==> src/rtl/alu_pkg.sv <==
// Shared definitions for the ALU result stage: opcode encodings, default widths
// and the skid-buffer state encoding.
package alu_pkg;

    localparam int DEF_WIDTH = 32;
    localparam int DEF_OPW   = 3;
    localparam int DEF_CNTW  = 16;

    localparam logic [DEF_OPW-1:0] OP_AND = 3'd0;
    localparam logic [DEF_OPW-1:0] OP_OR  = 3'd1;
    localparam logic [DEF_OPW-1:0] OP_XOR = 3'd2;
    localparam logic [DEF_OPW-1:0] OP_ADD = 3'd3;
    localparam logic [DEF_OPW-1:0] OP_SUB = 3'd4;
    localparam logic [DEF_OPW-1:0] OP_NOT = 3'd5;

    typedef enum logic [1:0] {
        EMPTY = 2'd0,
        ONE   = 2'd1,
        FULL  = 2'd2
    } stage_state_t;

endpackage

==> src/rtl/alu_result_stage_if.sv <==
// Handshake bundle between the ALU datapath, the result stage and its consumer.
// The slave modport is the stage's view; master is the surrounding logic's view.
interface alu_result_stage_if
    import alu_pkg::*;
#(
    parameter int WIDTH = DEF_WIDTH,
    parameter int OPW   = DEF_OPW,
    parameter int CNTW  = DEF_CNTW
);
    logic             in_valid;
    logic             in_ready;
    logic [WIDTH-1:0] in_result;
    logic [OPW-1:0]   in_op;
    logic             in_carry;
    logic             out_valid;
    logic             out_ready;
    logic [WIDTH-1:0] out_result;
    logic [OPW-1:0]   out_op;
    logic             out_zero;
    logic             out_neg;
    logic             out_carry;
    logic [CNTW-1:0]  res_count;

    modport slave (
        input  in_valid, in_result, in_op, in_carry, out_ready,
        output in_ready, out_valid, out_result, out_op,
        output out_zero, out_neg, out_carry, res_count
    );

    modport master (
        output in_valid, in_result, in_op, in_carry, out_ready,
        input  in_ready, out_valid, out_result, out_op,
        input  out_zero, out_neg, out_carry, res_count
    );
endinterface

==> src/rtl/alu_flag_gen.sv <==
// Combinational zero/negative/carry flags for one ALU result. Carry is only
// meaningful for the adder path, so it is masked for every other opcode.
module alu_flag_gen
    import alu_pkg::*;
#(
    parameter int WIDTH = DEF_WIDTH,
    parameter int OPW   = DEF_OPW
) (
    input  logic [WIDTH-1:0] result,
    input  logic [OPW-1:0]   op,
    input  logic             carry_in,
    output logic             zero,
    output logic             neg,
    output logic             carry
);

    // Flag derivation from the captured result and opcode
    always_comb begin
        zero  = 1'b0;
        neg   = 1'b0;
        carry = 1'b0;
        if (result == {WIDTH{1'b0}}) begin
            zero = 1'b1;
        end else begin
            zero = 1'b0;
        end
        neg = result[WIDTH-1];
        case (op)
            OPW'(OP_ADD): carry = carry_in;
            OPW'(OP_SUB): carry = carry_in;
            default:      carry = 1'b0;
        endcase
    end

endmodule

==> src/rtl/alu_result_stage.sv <==
// Registered output stage behind the ALU: 2-entry skid buffer (main + skid) with
// a registered in_ready, per-entry flags, and a count of accepted results.
module alu_result_stage
    import alu_pkg::*;
#(
    parameter int WIDTH = DEF_WIDTH,
    parameter int OPW   = DEF_OPW,
    parameter int CNTW  = DEF_CNTW
) (
    input  logic             clk,
    input  logic             rst_n,
    alu_result_stage_if.slave bus
);

    stage_state_t     state_r;
    logic             in_ready_r;
    logic             out_valid_r;

    logic [WIDTH-1:0] main_result_r;
    logic [OPW-1:0]   main_op_r;
    logic             main_zero_r;
    logic             main_neg_r;
    logic             main_carry_r;

    logic [WIDTH-1:0] skid_result_r;
    logic [OPW-1:0]   skid_op_r;
    logic             skid_zero_r;
    logic             skid_neg_r;
    logic             skid_carry_r;

    logic [CNTW-1:0]  res_count_r;

    logic             zero_s;
    logic             neg_s;
    logic             carry_s;
    logic             push_s;
    logic             pop_s;

    alu_flag_gen #(
        .WIDTH (WIDTH),
        .OPW   (OPW)
    ) u_flag_gen (
        .result   (bus.in_result),
        .op       (bus.in_op),
        .carry_in (bus.in_carry),
        .zero     (zero_s),
        .neg      (neg_s),
        .carry    (carry_s)
    );

    assign push_s = bus.in_valid & in_ready_r;
    assign pop_s  = out_valid_r & bus.out_ready;

    // Skid-buffer FSM: main register drives the outputs, skid absorbs one extra push
    always_ff @(posedge clk or negedge rst_n) begin
        if (!rst_n) begin
            state_r       <= EMPTY;
            in_ready_r    <= 1'b1;
            out_valid_r   <= 1'b0;
            main_result_r <= {WIDTH{1'b0}};
            main_op_r     <= {OPW{1'b0}};
            main_zero_r   <= 1'b0;
            main_neg_r    <= 1'b0;
            main_carry_r  <= 1'b0;
            skid_result_r <= {WIDTH{1'b0}};
            skid_op_r     <= {OPW{1'b0}};
            skid_zero_r   <= 1'b0;
            skid_neg_r    <= 1'b0;
            skid_carry_r  <= 1'b0;
            res_count_r   <= {CNTW{1'b0}};
        end else begin
            if (push_s) begin
                res_count_r <= res_count_r + CNTW'(1);
            end else begin
                res_count_r <= res_count_r;
            end
            case (state_r)
                EMPTY: begin
                    if (push_s) begin
                        main_result_r <= bus.in_result;
                        main_op_r     <= bus.in_op;
                        main_zero_r   <= zero_s;
                        main_neg_r    <= neg_s;
                        main_carry_r  <= carry_s;
                        out_valid_r   <= 1'b1;
                        state_r       <= ONE;
                    end else begin
                        state_r <= EMPTY;
                    end
                end
                ONE: begin
                    case ({push_s, pop_s})
                        2'b10: begin
                            skid_result_r <= bus.in_result;
                            skid_op_r     <= bus.in_op;
                            skid_zero_r   <= zero_s;
                            skid_neg_r    <= neg_s;
                            skid_carry_r  <= carry_s;
                            in_ready_r    <= 1'b0;
                            state_r       <= FULL;
                        end
                        2'b01: begin
                            out_valid_r <= 1'b0;
                            state_r     <= EMPTY;
                        end
                        2'b11: begin
                            main_result_r <= bus.in_result;
                            main_op_r     <= bus.in_op;
                            main_zero_r   <= zero_s;
                            main_neg_r    <= neg_s;
                            main_carry_r  <= carry_s;
                            state_r       <= ONE;
                        end
                        default: begin
                            state_r <= ONE;
                        end
                    endcase
                end
                FULL: begin
                    if (pop_s) begin
                        main_result_r <= skid_result_r;
                        main_op_r     <= skid_op_r;
                        main_zero_r   <= skid_zero_r;
                        main_neg_r    <= skid_neg_r;
                        main_carry_r  <= skid_carry_r;
                        in_ready_r    <= 1'b1;
                        state_r       <= ONE;
                    end else begin
                        state_r <= FULL;
                    end
                end
                default: begin
                    // Unreachable encoding: recover to a clean empty stage
                    out_valid_r <= 1'b0;
                    in_ready_r  <= 1'b1;
                    state_r     <= EMPTY;
                end
            endcase
        end
    end

    assign bus.in_ready   = in_ready_r;
    assign bus.out_valid  = out_valid_r;
    assign bus.out_result = main_result_r;
    assign bus.out_op     = main_op_r;
    assign bus.out_zero   = main_zero_r;
    assign bus.out_neg    = main_neg_r;
    assign bus.out_carry  = main_carry_r;
    assign bus.res_count  = res_count_r;

endmodule

==> src/flat_wrapper.sv <==
// flat-port wrapper written by rule: the top's interface ports become plain ports
module alu_result_stage_flat import alu_pkg::*;
#(
    parameter int WIDTH = DEF_WIDTH,
    parameter int OPW   = DEF_OPW,
    parameter int CNTW  = DEF_CNTW
)
  (clk, rst_n, bus_in_valid, bus_in_result, bus_in_op, bus_in_carry, bus_out_ready, bus_in_ready, bus_out_valid, bus_out_result, bus_out_op, bus_out_zero, bus_out_neg, bus_out_carry, bus_res_count);
  alu_result_stage_if #(.WIDTH(WIDTH), .OPW(OPW), .CNTW(CNTW)) bus_i ();
  input  logic clk;
  input  logic rst_n;
  input wire logic [$bits(bus_i.in_valid)-1:0] bus_in_valid;
  input wire logic [$bits(bus_i.in_result)-1:0] bus_in_result;
  input wire logic [$bits(bus_i.in_op)-1:0] bus_in_op;
  input wire logic [$bits(bus_i.in_carry)-1:0] bus_in_carry;
  input wire logic [$bits(bus_i.out_ready)-1:0] bus_out_ready;
  output wire logic [$bits(bus_i.in_ready)-1:0] bus_in_ready;
  output wire logic [$bits(bus_i.out_valid)-1:0] bus_out_valid;
  output wire logic [$bits(bus_i.out_result)-1:0] bus_out_result;
  output wire logic [$bits(bus_i.out_op)-1:0] bus_out_op;
  output wire logic [$bits(bus_i.out_zero)-1:0] bus_out_zero;
  output wire logic [$bits(bus_i.out_neg)-1:0] bus_out_neg;
  output wire logic [$bits(bus_i.out_carry)-1:0] bus_out_carry;
  output wire logic [$bits(bus_i.res_count)-1:0] bus_res_count;
  assign bus_i.in_valid = bus_in_valid;
  assign bus_i.in_result = bus_in_result;
  assign bus_i.in_op = bus_in_op;
  assign bus_i.in_carry = bus_in_carry;
  assign bus_i.out_ready = bus_out_ready;
  assign bus_in_ready = bus_i.in_ready;
  assign bus_out_valid = bus_i.out_valid;
  assign bus_out_result = bus_i.out_result;
  assign bus_out_op = bus_i.out_op;
  assign bus_out_zero = bus_i.out_zero;
  assign bus_out_neg = bus_i.out_neg;
  assign bus_out_carry = bus_i.out_carry;
  assign bus_res_count = bus_i.res_count;
  alu_result_stage #(.WIDTH(WIDTH), .OPW(OPW), .CNTW(CNTW)) u_core (.clk(clk), .rst_n(rst_n), .bus(bus_i));
endmodule
==> config.mk <==
export PLATFORM = ihp-sg13g2
export DESIGN_NAME = alu_result_stage_flat
export DESIGN_NICKNAME = d
export VERILOG_FILES = /design/src/rtl/alu_pkg.sv /design/src/rtl/alu_result_stage_if.sv /design/src/rtl/alu_flag_gen.sv /design/src/rtl/alu_result_stage.sv /design/src/flat_wrapper.sv
export SDC_FILE = /design/constraint.sdc
export NUM_CORES = 1
export LEC_CHECK = 0
export ABC_CLOCK_PERIOD_IN_PS = 2050
export BUFFER_PORTS_ARGS = -buffer_cell sg13g2_buf_2
export CORE_MARGIN = 22
export CORE_UTILIZATION = 59
export DETAILED_ROUTE_END_ITERATION = 10
export PLACE_DENSITY_LB_ADDON = 0.08
export SLEW_MARGIN = 20
export SYNTH_ARGS = -nofsm -noshare
export SYNTH_HDL_FRONTEND = slang
export SYNTH_SLANG_ARGS = --single-unit
export TNS_END_PERCENT = 10
==> constraint.sdc <==
create_clock -name clk -period 2.05 [get_ports clk]
set_clock_uncertainty 0.05 [all_clocks]
set_input_delay 0.1025 -clock clk [delete_from_list [all_inputs] [get_ports clk]]
set_output_delay 0.1025 -clock clk [all_outputs]
set_load 0.1 [all_outputs]
==> summary.txt, run 1 <==
Power and ir drop
  • Worst IR Drop VDD: 10.6 mV
  • Comb pwr share: 0.363
  • Clock Power Share: 0.132
  • Sw frac: 0.348
  • Sequential Power Share: 0.505
  • P per Cell Area: 791 nW/um^2
  • NetSw: 2.65 mW
  • P_int: 4.96 mW
  • Pleak: 260 nW

Critical path
  • CP delay by family, top: buffers and inverters
  • Critical Path Fanout Max: 8
  • Crit path required time: 2220 ps
  • Worst reg2reg endpoint: u_core.bus.out_result[21]
  • Most used cell along the critical path: nand2_1
  • Crit path launch type: input pin
  • Reg2Reg Launch Point: u_core.bus.out_valid
  • CP endpoint kind: flop
  • Reg2reg path depth: 5
  • Crit path buf inv count: 3
  • Crit path largest cell delay: 370 ps
  • CP arrival: 1630 ps
  • R2R setup slack: 590 ps
  • Critical-path cell list: dlygate4sd3_1 -> buf_2 -> nand2_1 -> nand2_1 -> a22oi_1 -> buf_1 -> mux2_1
  • Crit Path Class: input pin to flop
  • Critical-path top delay cell: dlygate4sd3_1

Layout
  • Nets: 521
  • Filler cells: 472
  • Area growth syn-to-layout: 25.9%
  • Register area: 4600 sq um
  • Ratio of cells with drive above 1 in the final layout: 0.239
  • Antenna cell count: 0
  • Area of the multi-input gates: 2860 sq um

Synthesis
  • Cells after Synth: 310
  • Net Count, Synth: 350
  • Flop and latch count out of synthesis: 94
  • Unique masters post-synth: 25
  • Top_reg_cell synth: dfrbpq_1
  • Netlist Area Pre-Place: 7650 sq um
  • Ys Warns: 1
  • Seq/Total Area, Yosys: 0.602
  • Syn avg cell area: 24.7 sq um

Global route
  • GRT Total Usage: 0.0787
  • Pin count of the biggest net entering global routing: 17
  • Vias in the first global route: 3094
  • Global-route wire length before repair: 21.5 mm
  • Antenna violations before repair: 0
  • Grt ovf: 0

Timing
  • Setup_tns: 0 ps
  • Hold slack: 66.7 ps
  • Upper clock frequency limit: 684 MHz
  • Max-slew headroom: 0.846
  • Final period demand of the worst path: 1460 ps
  • Hold Vio Cnt, Final: 0
  • Slew @ Worst Pin: 387 ps
  • Final setup vio count: 0
  • Max Transition Viols Final: 0
  • Tcrit/Tclk final: 0.714
  • RSZ-0062 raised after global routing: no
  • Max-fanout violation count: 1

Floorplanning
  • Core area: 12500 sq um
  • Die H: 158 microns
  • FP Rows: 29
  • Die area: 24900 sq um
  • Initial Utilization: 0.613
  • I/O pin count: 96
  • Tap cells: 0
  • Die Wd: 158 microns

Drt
  • WL final: 14.0 mm
  • Metal3 wire len: 5.77 mm
  • Via count of the routed design: 2895
  • DR WL Metal4: 103 microns
  • Initial drt markers: 130
  • Metal2 wire length: 8.13 mm
  • DRT Pass-1 Iters: 4
  • Routed WL per cell: 29.1 microns
  • Post-DRT Antenna Nets: 0
  • # DRC: 0
  • Via-to-Cell Ratio: 6.02

Clock network
  • Post-cts resize count: 0
  • H-tree depth: 4
  • Worst skew pair latency: 330 ps
  • Root buffer cell: buf_4
  • CTS sink cnt: 94
  • Clock buffer depth: 2
  • CTS tree: done
  • TritonCTS Buffers: 17
  • Clock-pin slew on the worst setup and hold paths: 30 ps

Hold path
  • Worst min path class: input pin to flop
  • Hold path cells: 4
  • Hold_sp: bus_in_carry
  • Hold Path Sink: u_core.skid_carry_r

Placed design
  • DP Wirelength: 10.7 mm
  • GPL Wtd Cong: 0.506
  • Port buffer count: 95

Run
  • Max_cap viols: 0

Run status
  • Failing checks: max-fanout violations
  • Status: finished, violations left
-- how the worst max path moves through the flow --
stage,startpoint,endpoint,slack (ps),depth (start not counted)
floorplan,u_core.bus.res_count[2],u_core.bus.res_count[11],560,4
global placement,u_core.state_r[1],u_core.bus.out_result[9],710,4
detailed placement,u_core.bus.out_valid,u_core.bus.out_result[21],580,5
CTS,u_core.bus.out_valid,u_core.bus.out_result[21],570,5
global route,u_core.bus.out_valid,u_core.bus.out_result[21],460,5
finish,bus_out_ready,u_core.bus.out_result[21],590,7
-- cell type report --
cell class | instances | share of cell area
timing repair buffer | 167 | 0.180
multi-input combinational | 195 | 0.297
inverter | 6 | 0.00339
clock inverter | 2 | 0.00113
sequential | 94 | 0.478
clock buffer | 17 | 0.0407
-- registers in the layout, summed over array words and instances, names as in the netlist --
signal                 cells
u_core.bus.in_ready        1
u_core.skid_result_r      31
u_core.bus.out_op          3
u_core.bus.out_valid       1
u_core.bus.out_zero        1
u_core.skid_neg_r          1
u_core.bus.res_count      16
u_core.skid_carry_r        1
u_core.state_r             2
u_core.skid_zero_r         1
u_core.bus.out_carry       1
u_core.bus.out_result     32
u_core.skid_op_r           3
-- cells in the mapped netlist, types with 6 or more instances --
| library cell | number | area [sq um] |
|---|---|---|
| buf_2 | 8 | 72.6 |
| o21ai_1 | 6 | 54.4 |
| dfrbpq_1 | 94 | 4600 |
| mux2_1 | 106 | 1920 |
| nand3_1 | 7 | 63.5 |
| nor2_1 | 6 | 43.5 |
| nor4_1 | 10 | 109 |
| and2_1 | 6 | 54.4 |
| nand2_1 | 14 | 102 |
| xnor2_1 | 13 | 189 |
| nand4_1 | 7 | 76.2 |
| inv_1 | 6 | 32.7 |
-- routing by layer --
metal,vias up,global-route usage,share of wire
Metal5,-,0,0
Metal4,0,0,0.0074
Metal3,28,0.116,0.41
Metal2,1336,0.210,0.58
Metal1,1531,-,-
-- timing repair --
action                     CTS  global route
setup buffers                0             0
hold buffers                38             0
setup endpoints to repair    0             0
hold endpoints to repair    38             0
-- power groups by stage --
stage	Clock, mW	Sequential [mW]	Combinational [mW]
finish	1.01	3.84	2.76
global route	1.10	3.90	2.88
CTS	1.03	3.85	2.79
detailed placement	0	3.86	2.74
global placement	0	3.86	2.70
floorplan	0	5.23	0.780
-- cell usage in the layout, fill, tap and decap left out, types with 8 or more instances in the layout --
cell           instances
mux2_1               106
buf_2                 96
dfrbpq_1              94
dlygate4sd3_1         38
buf_1                 33
buf_8                 16
nand2_1               14
xnor2_1               13
nor4_1                10
inv_1                  8
-- worst register-to-register path: stages, from the launching register on --
cell      delay, ps
dfrbpq_1        220
nand2_1         140
nand2_1         130
a22oi_1         290
buf_1           300
mux2_1          220
-- per-stage QoR --
step / area [sq um] / instances / total power, mW / utilization / worst slack, ps
2_1_floorplan: 7650 / 310 / 6.01 / - / 558
3_3_place_gp: 8600 / 424 / 6.55 / 0.690 / 708
3_5_place_dp: 8600 / 424 / 6.60 / 0.690 / 581
4_1_cts: 9630 / 481 / 7.66 / 0.772 / 566
5_1_grt: 9630 / 481 / 7.88 / 0.772 / 464
6_report: 9630 / 481 / 7.61 / 0.772 / 587
-- logic make-up (layout without fill, tap and decap cells) --
kind of cell | after synthesis | in the layout | share of synthesized area
compound gates | 13 | 13 | 0.0176
xor+xnor | 16 | 16 | 0.0304
buf+inv | 21 | 192 | 0.0242
flops | 94 | 94 | 0.602
mux | 106 | 106 | 0.252
simple gates | 60 | 60 | 0.0740
Note: power is estimated with default switching activity, not from simulation.
==> run 2: changes to the inputs <==
--- a/config.mk
+++ b/config.mk
@@ -5,10 +5,11 @@
 export SDC_FILE = /design/constraint.sdc
 export NUM_CORES = 1
 export LEC_CHECK = 0
-export ABC_CLOCK_PERIOD_IN_PS = 2050
+export ABC_AREA = 1
+export ABC_CLOCK_PERIOD_IN_PS = 1400
 export BUFFER_PORTS_ARGS = -buffer_cell sg13g2_buf_2
 export CORE_MARGIN = 22
-export CORE_UTILIZATION = 59
+export CORE_UTILIZATION = 54
 export DETAILED_ROUTE_END_ITERATION = 10
 export PLACE_DENSITY_LB_ADDON = 0.08
 export SLEW_MARGIN = 20
==> constraint.sdc (replaced) <==
create_clock -name clk -period 1.4 [get_ports clk]
set_clock_uncertainty 0.05 [all_clocks]
set_input_delay 0.07 -clock clk [delete_from_list [all_inputs] [get_ports clk]]
set_output_delay 0.07 -clock clk [all_outputs]
set_load 0.1 [all_outputs]
==> run 2 against run 1 <==
Against the previous run:
- the run still ends with max-fanout violations unresolved
- die area increased by 5.9%
- synthesized area decreased by 0.95%
- sequential power about the same
- flip-flop and latch count unchanged
- combinational power decreased by 77%
- critical path type is now flop to flop
- critical endpoint is now u_core.bus.res_count[14]
==> summary.txt, run 2 <==
Run
  • Max_cap viols: 0 (unchanged)

Synthesis
  • Unique masters post-synth: 21 (-16%)
  • Syn avg cell area: 16.5 sq um (-33%)
  • Flop and latch count out of synthesis: 94 (unchanged)
  • Ys Warns: 1 (unchanged)
  • Netlist Area Pre-Place: 7570 sq um (-0.95%)
  • List of most frequent post-synthesis cells: 94 x dfrbpq_1, 79 x nor2_1, 78 x a21oi_1, 52 x inv_1, 47 x nand2_1
  • Seq/Total Area, Yosys: 0.608 (+0.00577)
  • Top_reg_cell synth: dfrbpq_1
  • Most common cell in the synthesized netlist: dfrbpq_1
  • Post-synth top area share: 0.608 (+0.00577)
  • Synth area leader: dfrbpq_1
  • Cells after Synth: 459 (+48%)
  • Synth area leaders: dfrbpq_1 61%, a21oi_1 9.3%, nor2_1 7.6%, o21ai_1 5.2%, nand2_1 4.5%
  • Net Count, Synth: 499 (+43%)

Layout
  • Ratio of cells with drive above 1 in the final layout: 0.214 (-0.0248)
  • Antenna cell count: 0 (unchanged)
  • Commonest cells after routing, fill and taps aside: 107 x buf_2, 87 x dfrbpq_1, 79 x nor2_1, 78 x a21oi_1, 57 x buf_1
  • Nets: 685 (+31%)
  • Final core occ: 0.713 (-0.0594)
  • Max reg flops: 32 (unchanged)
  • Commonest non-fill, non-tap cell in the layout: buf_2
  • Area growth syn-to-layout: 30.2%

Floorplanning
  • Tap cells: 0 (unchanged)
  • FP Rows: 31 (+6.9%)
  • Core area: 13800 sq um (+11%)
  • Initial Utilization: 0.547 (-0.0658)
  • Die area: 26400 sq um (+5.9%)
  • Die Wd: 162 microns (+2.9%)
  • I/O pin count: 96 (unchanged)
  • Die H: 162 microns (+2.9%)

Clock network
  • Worst skew pair latency: 340 ps (about the same)
  • TritonCTS Buffers: 17 (unchanged)
  • CTS sink cnt: 94 (unchanged)
  • Root buffer cell: buf_4
  • CTS tree: done
  • H-tree depth: 4 (unchanged)
  • Clock-pin slew on the worst setup and hold paths: 40 ps (about the same)
  • Clock buffer depth: 2 (unchanged)

Hold path
  • Hold_sp: bus_out_ready
  • Hold path cells: 4 (unchanged)
  • Hold Path Sink: u_core.state_r[1]
  • Worst min path class: input pin to flop

Critical path
  • Critical Path Fanout Max: 5 (-3)
  • Crit path launch type: flop
  • Worst reg2reg endpoint: u_core.bus.res_count[14]
  • Reg2Reg Launch Point: u_core.bus.res_count[0]
  • CP arrival: 1460 ps (-170 ps)
  • Crit path required time: 1570 ps (-650 ps)
  • R2R setup slack: 110 ps (-480 ps)
  • CP endpoint kind: flop
  • Reg2reg path depth: 9 (+4)
  • Crit Path Class: flop to flop

Drt
  • Routed WL per cell: 22.3 microns (-24%)
  • DRT Pass-1 Iters: 4 (unchanged)
  • Post-DRT Antenna Nets: 0 (unchanged)
  • # DRC: 0 (unchanged)
  • Initial drt markers: 176 (+35%)
  • Via-to-Cell Ratio: 5.51 (-8.5%)
  • WL final: 14.6 mm (+4.5%)
  • Via count of the routed design: 3625 (+25%)

Placed design
  • Port buffer count: 95 (unchanged)
  • DP Wirelength: 11.1 mm (+3.6%)
  • GPL Wtd Cong: 0.533 (+5.5%)
  • Post-Place Worst Slack: 91.0 ps (-490 ps)

Timing
  • Final WS setup: 109 ps (-478 ps)
  • Max Transition Viols Final: 0 (unchanged)
  • RSZ-0062 raised after global routing: yes
  • Tcrit/Tclk final: 0.922
  • Max-fanout violation count: 1 (unchanged)
  • Slew @ Worst Pin: 251 ps (-135 ps)
  • Final setup vio count: 0 (unchanged)
  • Hold Vio Cnt, Final: 0 (unchanged)
  • Final period demand of the worst path: 1290 ps
  • Hold slack: 21.3 ps (-45.5 ps)
  • Max-slew headroom: 0.900 (+0.0540)
  • Upper clock frequency limit: 775 MHz

Run status
  • Failing checks: max-fanout violations
  • Status: finished, violations left

Global route
  • Global-route wire length before repair: 23.1 mm (+7.8%)
  • Vias in the first global route: 3715 (+20%)
  • Antenna violations before repair: 0 (unchanged)
  • Grt ovf: 0 (unchanged)
  • GRT Total Usage: 0.0770 (-0.00175)
  • Pin count of the biggest net entering global routing: 17 (unchanged)

Power and ir drop
  • Worst IR Drop VDD: 13.5 mV (+27%)
  • P per Cell Area: 624 nW/um^2 (-21%)
  • Pleak: 322 nW (+24%)
-- run 2: cell count changes in the layout (fill, tap and decap cells not counted), moves of 11 or more --
cell | before | now
nand2_1 | 14 | 47
mux2_1 | 106 | 1
buf_2 | 96 | 107
nor2_1 | 6 | 79
inv_1 | 8 | 52
a21oi_1 | 2 | 78
buf_1 | 33 | 57
o21ai_1 | 6 | 43
-- run 2: final cells by class --
type	count	area (sq um)
timing repair buffer	192	1950
clock inverter	2	10.9
sequential	94	4620
inverter	52	287
fill	611	3980
clock buffer	30	486
multi-input combinational	288	2500
-- run 2: worst max-delay path by stage --
stage / from / to / slack, ps / cells past startpoint
global route: u_core.bus.res_count[0] / u_core.bus.res_count[15] / -70 / 8
detailed placement: u_core.bus.res_count[0] / u_core.bus.res_count[15] / 90 / 8
finish: u_core.bus.res_count[0] / u_core.bus.res_count[14] / 110 / 9
global placement: u_core.bus.res_count[0] / u_core.bus.res_count[14] / 130 / 9
floorplan: u_core.bus.res_count[0] / u_core.bus.res_count[15] / -120 / 8
CTS: u_core.bus.res_count[0] / u_core.bus.res_count[15] / 80 / 8
-- run 2: timing repair --
action	CTS	global route
setup buffers	0	2
setup endpoints to repair	0	7
hold buffers	38	0
gates resized for setup	0	1
endpoints found under the hold margin	74	0
-- run 2: logic make-up (layout without fill, tap and decap cells) --
family	Yosys count	in the layout	synth area share
compound gates	124	124	0.149
mux	1	1	0.00240
buf+inv	77	276	0.0613
flops	94	94	0.608
xor+xnor	10	10	0.0192
simple gates	153	153	0.160
-- run 2: worst max-delay path: stages, from the launching register on --
cell	delay (ps)
dfrbpq_2	210
nand2_2	60
nor3_2	90
nand4_1	130
nor3_2	100
nand3_1	130
nor3_2	180
nand2_1	110
nor2_1	80
a21oi_1	40
-- run 2: metal layers --
metal / global-route usage / up-vias / routed length, microns
Metal1: - / 1955 / -
Metal2: 0.195 / 1629 / 7920
Metal3: 0.122 / 41 / 6490
Metal4: 0 / 0 / 234
Metal5: 0 / - / 0
-- run 2: through the flow --
step	power (mW)	setup TNS, ps	cells	cell area, sq um
global placement	4.46	0	586	8730
floorplan	4.28	-1630	459	7590
detailed placement	4.47	0	586	8730
CTS	6.19	0	656	9840
global route	6.33	-131	658	9860
finish	6.15	0	658	9860
-- run 2: power breakdown --
group | switching [mW] | internal, mW | total, mW
Combinational | 0.445 | 0.203 | 0.648
Clock | 0.680 | 0.971 | 1.65
Sequential | 0.0687 | 3.78 | 3.85
Total | 1.19 | 4.95 | 6.15
==> run 3: changes to the inputs <==
--- a/config.mk
+++ b/config.mk
@@ -8,7 +8,7 @@
 export ABC_AREA = 1
 export ABC_CLOCK_PERIOD_IN_PS = 1400
 export BUFFER_PORTS_ARGS = -buffer_cell sg13g2_buf_2
-export CORE_MARGIN = 22
+export CORE_MARGIN = 30
 export CORE_UTILIZATION = 54
 export DETAILED_ROUTE_END_ITERATION = 10
 export PLACE_DENSITY_LB_ADDON = 0.08
@@ -16,4 +16,3 @@
 export SYNTH_ARGS = -nofsm -noshare
 export SYNTH_HDL_FRONTEND = slang
 export SYNTH_SLANG_ARGS = --single-unit
-export TNS_END_PERCENT = 10
==> run 3 against run 2 <==
Against the previous run:
- the flow still finishes with violations (max-fanout violations)
- utilization increased by 0.29 points
- power increased by 0.32%
- critical path depth decreased by 1
- final cell count increased by 1.1%
- sequential power about the same
==> summary.txt, run 3 (synthesis results as in run 2) <==
Timing
  • Max-fanout violation count: 1 (unchanged)
  • Tcrit/Tclk final: 0.932 (+0.00997)
  • Final period demand of the worst path: 1300 ps (+14.0 ps)
  • Upper clock frequency limit: 766 MHz (-1.1%)
  • Slew @ Worst Pin: 237 ps (-14.5 ps)
  • Max Transition Viols Final: 0 (unchanged)
  • RSZ-0062 raised after global routing: yes
  • Setup_tns: 0 ps (unchanged)
  • Final WS setup: 95.4 ps (-14.0 ps)
  • Final setup vio count: 0 (unchanged)
  • Max-slew headroom: 0.905 (+0.00579)
  • Hold Vio Cnt, Final: 0 (unchanged)

Clock network
  • Clock buffer depth: 2 (unchanged)
  • Clock-pin slew on the worst setup and hold paths: 40 ps (about the same)
  • Root buffer cell: buf_4
  • CTS sink cnt: 94 (unchanged)
  • TritonCTS Buffers: 17 (unchanged)
  • CTS tree: done
  • H-tree depth: 4 (unchanged)
  • Worst skew pair latency: 340 ps (about the same)

Floorplanning
  • Die Wd: 178 microns (+9.9%)
  • Tap cells: 0 (unchanged)
  • Die H: 178 microns (+9.9%)
  • Core area: 13800 sq um (unchanged)
  • I/O pin count: 96 (unchanged)
  • Initial Utilization: 0.547 (unchanged)
  • FP Rows: 31 (unchanged)
  • Die area: 31800 sq um (+21%)

Run
  • Max_cap viols: 0 (unchanged)

Critical path
  • Crit path launch type: flop
  • CP endpoint kind: flop
  • Reg2reg path depth: 8 (-1)
  • Crit path required time: 1570 ps (about the same)
  • CP arrival: 1480 ps (+20 ps)
  • Crit Path Class: flop to flop
  • Critical Path Fanout Max: 5 (unchanged)

Drt
  • DRT Pass-1 Iters: 4 (unchanged)
  • Routed WL per cell: 23.4 microns (+5.1%)
  • Metal3 wire len: 6.87 mm (+5.9%)
  • # DRC: 0 (unchanged)
  • WL final: 15.6 mm (+6.2%)
  • DR WL Metal4: 144 microns (-38%)
  • Post-DRT Antenna Nets: 0 (unchanged)
  • Via-to-Cell Ratio: 5.50 (about the same)
  • Initial drt markers: 152 (-14%)
  • Via count of the routed design: 3660 (+0.97%)
  • Metal2 wire length: 8.54 mm (+7.8%)

Global route
  • Global-route wire length before repair: 24.5 mm (+5.7%)
  • Grt ovf: 0 (unchanged)
  • Pin count of the biggest net entering global routing: 17 (unchanged)
  • Vias in the first global route: 3845 (+3.5%)
  • GRT Total Usage: 0.0685 (-0.00847)
  • Antenna violations before repair: 0 (unchanged)

Power and ir drop
  • Sequential Power Share: 0.624 (-0.002)
  • Clock Power Share: 0.264 (-0.005)
  • P per Cell Area: 623 nW/um^2 (about the same)
  • Worst IR Drop VDD: 7.61 mV (-44%)
  • NetSw: 1.20 mW (+0.87%)
  • Sw frac: 0.195 (+0.00105)
  • Comb pwr share: 0.113 (+0.008)
  • P_int: 4.96 mW (+0.19%)
  • Pleak: 313 nW (-2.9%)

Run status
  • Status: finished, violations left
  • Failing checks: max-fanout violations

Placed design
  • Post-Place Worst Slack: 55.0 ps (-35.9 ps)
  • Port buffer count: 95 (unchanged)
  • DP Wirelength: 11.9 mm (+7.7%)
  • GPL Wtd Cong: 0.536 (+0.47%)
  • DP Area: 8740 sq um (+0.21%)

Layout
  • Max reg flops: 32 (unchanged)
  • Commonest cells after routing, fill and taps aside: 106 x buf_2, 86 x dfrbpq_1, 79 x nor2_1, 78 x a21oi_1, 67 x buf_1
  • Ratio of cells with drive above 1 in the final layout: 0.211 (-0.00376)
  • Fin area: 9900 sq um (+0.40%)
  • Area growth syn-to-layout: 30.7%
  • Commonest non-fill, non-tap cell in the layout: buf_2
  • Nets: 694 (+1.3%)
  • Antenna cell count: 0 (unchanged)

Hold path
  • Worst min path class: input pin to flop
  • Hold path cells: 4 (unchanged)
==> run 3: path summary, 6_finish.rpt <==
path	slack, ps	from	end
hold reg to reg	230	u_core.bus.res_count[15]	u_core.bus.res_count[15]
setup / recovery	100	u_core.bus.res_count[1]	u_core.bus.res_count[15]
min in group asynchronous	250	rst_n	u_core.bus.out_result[1]
setup reg to reg	100	u_core.bus.res_count[1]	u_core.bus.res_count[15]
max in group asynchronous	580	rst_n	u_core.bus.out_result[18]
hold / removal	10	bus_out_ready	u_core.bus.in_ready
==> run 3: power groups by stage <==
stage               combinational, mW  sequential (mW)  clock, mW
floorplan                       0.132             4.15          0
global placement                0.595             3.88          0
detailed placement              0.600             3.89          0
CTS                             0.668             3.85       1.66
global route                    0.748             3.85       1.76
finish                          0.695             3.85       1.63
==> run 3: final cells by class <==
cell class / instances / area [sq um]
sequential: 94 / 4620
fill: 645 / 3940
multi-input combinational: 288 / 2510
timing repair buffer: 201 / 2000
clock buffer: 28 / 472
inverter: 52 / 287
clock inverter: 2 / 10.9
==> run 3: routing by layer <==
metal,share of wire,GRT usage
Metal5,0,0
Metal4,0.0093,0
Metal3,0.44,0.111
Metal2,0.55,0.170
==> run 3: what timing repair did <==
action,4_1_cts,5_1_grt
hold buffers,38,0
setup buffers,0,6
gates resized for setup,0,4
endpoints found under the hold margin,74,0
endpoints found under the setup margin,0,13
==> run 3: per-stage QoR <==
step	power (mW)	cells	hold slack [ps]	util
after floorplan	4.28	459	117	-
after global placement	4.47	591	217	0.632
after detailed placement	4.49	591	220	0.632
after CTS	6.18	659	4.43	0.712
after global routing	6.36	665	17.5	0.715
final	6.17	665	14.7	0.715
==> run 3: critical path, cell delays in order (launching register included) <==
cell and delay, ps:
dfrbpq_2 200, nand2_2 60, nor3_2 90, nand4_1 150, nor3_2 110, nand3_1 130, nor3_2 180, nand3_1 120
xnor2_1 110
